<file path="src/rtl/pla_bist_pkg.sv">
// Shared definitions for the PLA sweep/MISR BIST wrapper: MISR constants,
// sweep state type and a one-step MISR helper usable outside the RTL.
package pla_bist_pkg;

    localparam logic [23:0] MISR_POLY_24 = 24'h80_0057;
    localparam logic [23:0] MISR_SEED    = 24'h00_0000;

    typedef enum logic [1:0] {
        IDLE  = 2'd0,
        SWEEP = 2'd1,
        DRAIN = 2'd2,
        DONE  = 2'd3
    } pla_state_e;

    // One MISR step: shift left, fold in the polynomial when the MSB falls out.
    function automatic logic [23:0] misr_next(input logic [23:0] sig,
                                              input logic [23:0] z,
                                              input logic [23:0] poly = MISR_POLY_24);
        return {sig[22:0], 1'b0} ^ (sig[23] ? poly : 24'h0) ^ z;
    endfunction

endpackage

</file>
<file path="src/rtl/pla_misr.sv">
// Multiple-input signature register: load restores the seed, en folds one
// response word into the running signature.
module pla_misr #(
    parameter int           W    = 24,
    parameter logic [W-1:0] POLY = '0,
    parameter logic [W-1:0] SEED = '0
) (
    input  logic         clk,
    input  logic         rst,
    input  logic         load,
    input  logic         en,
    input  logic [W-1:0] din,
    output logic [W-1:0] sig
);

    always_ff @(posedge clk) begin
        if (rst || load) begin
            sig <= SEED;
        end else if (en) begin
            sig <= {sig[W-2:0], 1'b0} ^ (sig[W-1] ? POLY : '0) ^ din;
        end
    end

endmodule

</file>
<file path="src/rtl/pla_sweep_misr.sv">
// Exhaustive PLA sweep engine: drives every input vector, compresses the
// responses into a MISR and compares the result with a golden signature.
module pla_sweep_misr #(
    parameter int               IN_W      = 7,
    parameter int               OUT_W     = 24,
    parameter int               DUT_LAT   = 0,
    parameter logic [OUT_W-1:0] MISR_POLY = pla_bist_pkg::MISR_POLY_24,
    parameter logic [OUT_W-1:0] MISR_SEED = pla_bist_pkg::MISR_SEED
) (
    input  logic             clk,
    input  logic             rst,
    input  logic             start,
    input  logic             abort,
    output logic [IN_W-1:0]  x_out,
    input  logic [OUT_W-1:0] z_in,
    input  logic [OUT_W-1:0] expected_sig,
    output logic             busy,
    output logic             done,
    output logic [OUT_W-1:0] signature,
    output logic             sig_valid,
    output logic             pass
);

    import pla_bist_pkg::*;

    localparam logic [IN_W-1:0] LAST_VEC = '1;

    pla_state_e      state;
    logic [IN_W-1:0] cnt;
    logic [1:0]      dcnt;
    logic            running;
    logic            kill;
    logic            cap_en;

    assign running = (state == SWEEP) || (state == DRAIN);
    assign kill    = abort && running;
    assign busy    = running;
    assign done    = (state == DONE);
    assign x_out   = running ? cnt : '0;

    always_ff @(posedge clk) begin
        if (rst) begin
            state     <= IDLE;
            cnt       <= '0;
            dcnt      <= '0;
            sig_valid <= 1'b0;
            pass      <= 1'b0;
        end else if (kill) begin
            state <= IDLE;
            cnt   <= '0;
            dcnt  <= '0;
        end else begin
            case (state)
                IDLE: begin
                    if (start) begin
                        state     <= SWEEP;
                        cnt       <= '0;
                        sig_valid <= 1'b0;
                        pass      <= 1'b0;
                    end
                end
                SWEEP: begin
                    if (cnt == LAST_VEC) begin
                        dcnt  <= '0;
                        state <= (DUT_LAT > 0) ? DRAIN : DONE;
                    end else begin
                        cnt <= cnt + 1'b1;
                    end
                end
                DRAIN: begin
                    if (dcnt == 2'(DUT_LAT - 1)) begin
                        state <= DONE;
                    end else begin
                        dcnt <= dcnt + 1'b1;
                    end
                end
                DONE: begin
                    state     <= IDLE;
                    cnt       <= '0;
                    sig_valid <= 1'b1;
                    pass      <= (signature == expected_sig);
                end
                default: state <= IDLE;
            endcase
        end
    end

    // The valid pipe mirrors the PLA latency so each vector is captured exactly once.
    generate
        if (DUT_LAT == 0) begin : g_comb
            assign cap_en = (state == SWEEP);
        end else begin : g_pipe
            logic [DUT_LAT-1:0] vpipe;
            always_ff @(posedge clk) begin
                if (rst || kill) begin
                    vpipe <= '0;
                end else begin
                    vpipe[0] <= (state == SWEEP);
                    for (int i = 1; i < DUT_LAT; i++) begin
                        vpipe[i] <= vpipe[i-1];
                    end
                end
            end
            assign cap_en = vpipe[DUT_LAT-1];
        end
    endgenerate

    pla_misr #(
        .W    (OUT_W),
        .POLY (MISR_POLY),
        .SEED (MISR_SEED)
    ) u_misr (
        .clk  (clk),
        .rst  (rst),
        .load (state == IDLE && start),
        .en   (cap_en && !kill),
        .din  (z_in),
        .sig  (signature)
    );

endmodule

</file>
<file path="config.mk">
export PLATFORM = ihp-sg13g2
export DESIGN_NAME = pla_sweep_misr
export DESIGN_NICKNAME = d
export VERILOG_FILES = /design/src/rtl/pla_bist_pkg.sv /design/src/rtl/pla_misr.sv /design/src/rtl/pla_sweep_misr.sv
export SDC_FILE = /design/constraint.sdc
export NUM_CORES = 1
export LEC_CHECK = 0
export ABC_AREA = 0
export BUFFER_PORTS_ARGS = -buffer_cell sg13g2_buf_2
export CORE_ASPECT_RATIO = 1.4
export CORE_MARGIN = 20
export CORE_UTILIZATION = 52
export CTS_CLUSTER_SIZE = 5
export DETAILED_ROUTE_END_ITERATION = 10
export PLACE_DENSITY_LB_ADDON = 0.08
export SLEW_MARGIN = 10
export SYNTH_ARGS = -nofsm -noshare
export SYNTH_HDL_FRONTEND = slang
export SYNTH_SLANG_ARGS = --single-unit
</file>
<file path="constraint.sdc">
create_clock -name clk -period 1.17 [get_ports clk]
set_input_delay 0 -clock clk [delete_from_list [all_inputs] [get_ports clk]]
set_output_delay 0 -clock clk [all_outputs]
set_load 0.1 [all_outputs]
</file>
==> results.sh, run 1 <==
export IMPL_critPathMaxFanout=8
export IMPL_fin_crit_sh=0.925
export IMPL_cts_buffers=9
export IMPL_setup_violations_final=0
export IMPL_finalWorstSetupSlack_ns=0.0875
export IMPL_holdWs_ns=0.00651
export IMPL_ys_flop_type="dfrbpq_1"
export IMPL_worstSetupPathType="reg -> out"
export IMPL_cts_sinks=37
export IMPL_cts_setup_buffers=0
export IMPL_grt_pass1_wl_um=14700
export IMPL_end_kind="output pin"
export IMPL_maxCapViolations=0
export IMPL_ys_types=29
export IMPL_power_switching_mw=0.630
export IMPL_vias=2141
export IMPL_gp_congestion=0.550
export IMPL_overflow=0
export IMPL_seqCellArea_um2=1820
export IMPL_yosysSeqAreaShare=0.435
export IMPL_crit_required_ns=1.17
export IMPL_clk_path_buf_depth=2
export IMPL_cts_tree="built"
export IMPL_layout_common_cells="buf_2, xor2_1, nor2_1"
export IMPL_detail_route_wl_per_cell_um=22.9
export IMPL_grt_start_max_net_pins=9
export IMPL_wirelength_um=9610
export IMPL_tightest_slew_ns=0.280
export IMPL_clk_latency_ns=0.23
export IMPL_status="finished, final reports clean"
export IMPL_initial_core_util=0.542
export IMPL_drv_slew=0
export IMPL_cp_start_kind="flop"
export IMPL_drc=0
export IMPL_multi_input_area_um2=2140
export IMPL_cp_arrival_ns=1.08
export IMPL_final_antenna_net_count=0
export IMPL_reg2reg_depth=4
export IMPL_die_area_um2=16900
export IMPL_final_common_cell="buf_2"
export IMPL_drtPass1Iterations=4
export IMPL_synth_area_leaders="dfrbpq_1, xor2_1, nor2_1"
export IMPL_synth_top_area_frac=0.435
export IMPL_power_frac_comb=0.162
export IMPL_pre_cts_slack_ns=0.144
export IMPL_fin_util=0.743
export IMPL_ff2ff_setup_slack_ns=0.13
export IMPL_drt_iter0_drc=151
export IMPL_ys_ff_latch=37
export IMPL_cts_root_buf="buf_4"
export IMPL_grt_use_total=0.0794
export IMPL_pin_count=87
export IMPL_fillCellCount=371
export IMPL_holdCritPathClass="in -> reg"
export IMPL_drv_fanout=0
export IMPL_p_leak_nw=157
export IMPL_grt_pass1_vias=2177
export IMPL_yosysWarnings=1
export IMPL_avgSynthCellArea_um2=15.8
export IMPL_yosys_area_top_type="dfrbpq_1"
export IMPL_hold_violations=0
export IMPL_core_area_um2=7690
export IMPL_clock_skew_ns=0.00606
export IMPL_clkPwrFrac=0.222
export IMPL_vdd_drop_max_v=0.00390
export IMPL_vias_per_cell=5.10
export IMPL_drive_gt1_frac=0.267
export IMPL_cts_max_level=3
export IMPL_p_sw_frac=0.217
export IMPL_relSlewSlack=0.889
export IMPL_tap_cells=0
export IMPL_synth_cells=263
export IMPL_max_freq_mhz=924
export IMPL_row_count=27
export IMPL_clkSlewWorstSetupHoldPaths_ns=0.04
export IMPL_diodes=0
export IMPL_intPower_mw=2.27
export IMPL_dp_hpwl_um=7630
export IMPL_p_total_mw=2.90
export IMPL_numPortBuffers=86
export IMPL_die_height_um=146
export IMPL_synthToLayoutAreaGrowth_pct=37.2
export IMPL_die_w_um=116
export IMPL_whs_path_depth=4
export IMPL_pwr_share_seq=0.616
export IMPL_nNetsFinal=467
export IMPL_power_density_nw_per_um2=507
export IMPL_antenna_found_initial=0
export IMPL_post_route_min_period_ns=1.08
export IMPL_syn_area_um2=4170
per-stage QoR:
step	instances	area (um2)	setup TNS (ns)
2_1_floorplan	299	4450	-6.75
3_3_place_gp	391	5220	0
3_5_place_dp	391	5220	0
4_1_cts	418	5620	0
5_1_grt	420	5720	-0.0133
6_report	420	5720	0
cells by family (layout without fill, tap and decap cells):
kind of cell / after synthesis / after routing / synth area share
compound gates: 29 / 29 / 0.0714
xor+xnor: 54 / 54 / 0.188
simple gates: 120 / 120 / 0.247
buf+inv: 21 / 142 / 0.0527
other cells: 1 / 37 / 0.00174
flops: 37 / 37 / 0.435
mux: 1 / 1 / 0.00435
routing by layer:
metal	GRT usage	vias up	wire length [um]
Metal5	0	-	7
Metal4	0	2	410
Metal3	0.106	62	3500
Metal2	0.228	903	5690
Metal1	-	1174	-
worst max-delay path: stages (launching register included):
cell and delay [ns]:
dfrbpq_2 0.23, buf_1 0.12, xor2_1 0.13, buf_2 0.14, and2_2 0.13, buf_8 0.11
sequential cells by signal (all words and copies together), names as in the netlist:
signal / flops
sig_valid: 1
pass: 1
u_misr.sig: 24
state: 2
dcnt: 2
cnt: 7
power groups by stage:
stage	logic [mW]	registers, mW	clock network [mW]
4_1_cts	0.460	1.79	0.654
3_5_place_dp	0.434	1.81	0
3_3_place_gp	0.431	1.81	0
2_1_floorplan	0.200	1.90	0
6_report	0.469	1.79	0.645
5_1_grt	0.502	1.79	0.714
path summary, 6_finish.rpt:
check	startpoint	endpoint
setup / recovery	state[0]	x_out[4]
hold / removal	z_in[20]	u_misr.sig[20]
setup reg to reg	state[1]	u_misr.sig[7]
hold reg to reg	sig_valid	sig_valid
what timing repair did:
| item | CTS | global route |
|---|---|---|
| pin swaps | 0 | 1 |
| setup endpoints to repair | 8 | 8 |
| hold buffers | 11 | 2 |
| endpoints found under the hold margin | 11 | 2 |
| cloned | 0 | 0 |
| resized for setup | 9 | 7 |
cell usage after synthesis (2+ instances only):
master    instances
xor2_1           44
nor2_1           43
dfrbpq_1         37
nor3_1           26
nand2_1          13
a21oi_1          12
and2_1           11
o21ai_1          10
xnor2_1          10
inv_1             7
nand3_1           7
buf_1             6
buf_2             5
nor4_1            5
a221oi_1          4
nand2b_1          3
nand4_1           3
nor2b_1           3
a21o_1            2
and4_1            2
buf_8             2
area by class of cell:
cell class | count | share of cell area
Timing Repair Buffer | 119 | 0.223
Sequential cell | 37 | 0.318
Multi-Input combinational cell | 204 | 0.374
Clock buffer | 13 | 0.0279
Tie cell | 37 | 0.0470
Clock inverter | 3 | 0.00286
Inverter | 7 | 0.00666
No activity file was read; power rests on OpenSTA's default activity.
==> run 2: changes to the inputs <==
ABC_AREA = 1   (was 0)
ABC_CLOCK_PERIOD_IN_PS = 1170   (was not set)
==> results.sh, run 2 <==
export IMPL_drtPass1Iterations=4
export IMPL_final_antenna_net_count=0
export IMPL_top_register="u_misr.sig"
export IMPL_initial_core_util=0.541
export IMPL_setup_violations_final=0
export IMPL_drt_iter0_drc=110
export IMPL_vias=2228
export IMPL_overflow=0
export IMPL_yosys_area_top_type="dfrbpq_1"
export IMPL_clkSlewWorstSetupHoldPaths_ns=0.04
export IMPL_grt_use_total=0.0779
export IMPL_yosys_cell_count_top_type="inv_1"
export IMPL_critPathMaxFanout=7
export IMPL_nNetsFinal=494
export IMPL_final_common_cell="buf_2"
export IMPL_drv_slew=0
export IMPL_relSlewSlack=0.911
export IMPL_pin_count=87
export IMPL_worstSetupPathType="reg -> out"
export IMPL_cp_arrival_ns=1.08
export IMPL_holdCritPathClass="in -> reg"
export IMPL_clock_skew_ns=0.00708
export IMPL_clk_path_buf_depth=2
export IMPL_drc=0
export IMPL_p_leak_nw=162
export IMPL_synth_area_leaders="dfrbpq_1, xor2_1, a21oi_1"
export IMPL_gp_congestion=0.549
export IMPL_vias_per_cell=4.98
export IMPL_status="finished, final reports clean"
export IMPL_holdWs_ns=0.0333
export IMPL_die_w_um=116
export IMPL_layout_common_cells="buf_2, inv_1, tiehi"
export IMPL_cts_max_level=3
export IMPL_wirelength_um=9470
export IMPL_tightest_slew_ns=0.223
export IMPL_die_area_um2=16900
export IMPL_diodes=0
export IMPL_fillCellCount=397
export IMPL_seqCellArea_um2=1810
export IMPL_drive_gt1_frac=0.264
export IMPL_detail_route_wl_per_cell_um=21.2
export IMPL_post_route_min_period_ns=1.08
export IMPL_cts_root_buf="buf_4"
export IMPL_fin_crit_sh=0.921
export IMPL_numPortBuffers=86
export IMPL_clk_latency_ns=0.22
export IMPL_yosysSeqAreaShare=0.436
export IMPL_max_freq_mhz=928
export IMPL_row_count=27
export IMPL_cts_sinks=37
export IMPL_largestRegisters="u_misr.sig: 24 flops, cnt: 7 flops"
export IMPL_cp_cell_sequence="nor2b_2, nor2_2, buf_1, nor2_1, buf_4"
export IMPL_die_height_um=146
export IMPL_cts_tree="built"
export IMPL_core_area_um2=7690
export IMPL_largest_reg_flops=24
export IMPL_multi_input_area_um2=1990
export IMPL_grt_pass1_vias=2221
export IMPL_ys_types=27
export IMPL_numPlacedInstances=427
export IMPL_hold_violations=0
export IMPL_crit_required_ns=1.17
export IMPL_synth_top_area_frac=0.436
export IMPL_maxCapViolations=0
export IMPL_grt_start_max_net_pins=9
export IMPL_ff2ff_setup_slack_ns=0.11
export IMPL_grt_pass1_wl_um=14200
export IMPL_avgSynthCellArea_um2=14.1
export IMPL_yosysWarnings=1
export IMPL_cpPeakStageDelay_ns=0.22
export IMPL_cp_start_kind="flop"
export IMPL_ys_ff_latch=37
export IMPL_cts_buffers=9
export IMPL_dp_hpwl_um=8080
export IMPL_stdcell_count=447
export IMPL_syn_area_um2=4160
export IMPL_tap_cells=0
export IMPL_vdd_drop_max_v=0.00598
export IMPL_antenna_found_initial=0
export IMPL_ys_flop_type="dfrbpq_1"
export IMPL_power_density_nw_per_um2=639
export IMPL_synthToLayoutAreaGrowth_pct=33.4
export IMPL_synth_common_cells="inv_1, dfrbpq_1, a21oi_1"
export IMPL_drv_fanout=0
export IMPL_end_kind="output pin"
export IMPL_crit_slowest_cell="dfrbpq_1"
export IMPL_synth_cells=295
==> run 2: cell count changes after synthesis, moves of 5 or more <==
cell	previous run	this run
inv_1	7	45
a21oi_1	12	36
and2_1	11	0
nor4_1	5	0
xor2_1	44	23
a22oi_1	0	5
nor3_1	26	3
nand2_1	13	32
o21ai_1	10	29
nor2_1	43	29
==> run 2: layout make-up <==
class	count	share of cell area
Sequential cell	37	0.327
Clock buffer	13	0.0288
Inverter	47	0.0471
Multi-Input combinational cell	201	0.358
Clock inverter	3	0.00294
Tie cell	37	0.0484
Timing Repair Buffer	109	0.188
==> run 2: final timing paths <==
| path | startpoint | end | cells after the start |
|---|---|---|---|
| worst min register to register | pass | pass | 2 |
| worst max register to register | state[0] | u_misr.sig[2] | 8 |
| worst max-delay path | state[1] | x_out[6] | 5 |
| worst min-delay path | z_in[5] | u_misr.sig[5] | 4 |
==> run 2: metrics by stage <==
stage               total power, mW  instance area (um2)  worst slack, ns   util  setup TNS [ns]
finish                         3.55                 5550           0.0919  0.722               0
CTS                            3.56                 5460           0.0236  0.710               0
detailed placement             2.93                 5270           0.0887  0.685               0
floorplan                      2.66                 4420           0.0129      -               0
global route                   3.70                 5550         -0.00732  0.722         -0.0134
global placement               2.91                 5270            0.130  0.685               0
==> run 2: cell families after synthesis <==
family	count (synthesis)	synth area share
other	1	0.00174
DFF	37	0.436
and+or+nand+nor	89	0.177
AOI/OAI and AO/OA	77	0.178
xor gates and xnor gates	35	0.122
buffers and inverters	56	0.0850
==> run 2: per-layer routing <==
metal	routed length, um	vias to the layer above	track usage
Metal3	3700	40	0.113
Metal5	0	-	0
Metal4	268	0	0
Metal1	-	1235	-
Metal2	5500	953	0.212
==> run 2: critical path, delay by kind of cell (launching register included) <==
family	cells	cell delay, ns
buffers and inverters	2	0.31
AND/OR/NAND/NOR	3	0.33
flip-flops	1	0.22
==> run 2: what timing repair did <==
action                     in CTS  in global routing
setup buffers                   0                  3
hold buffers                    1                  0
setup endpoints to repair       0                 23
resized for setup               0                 13
hold endpoints to repair        2                  0
==> run 2: power by group <==
part	internal, mW	switching [mW]	total [mW]
Sequential	1.85	0.0745	1.93
Clock	0.328	0.298	0.625
Combinational	0.299	0.694	0.994
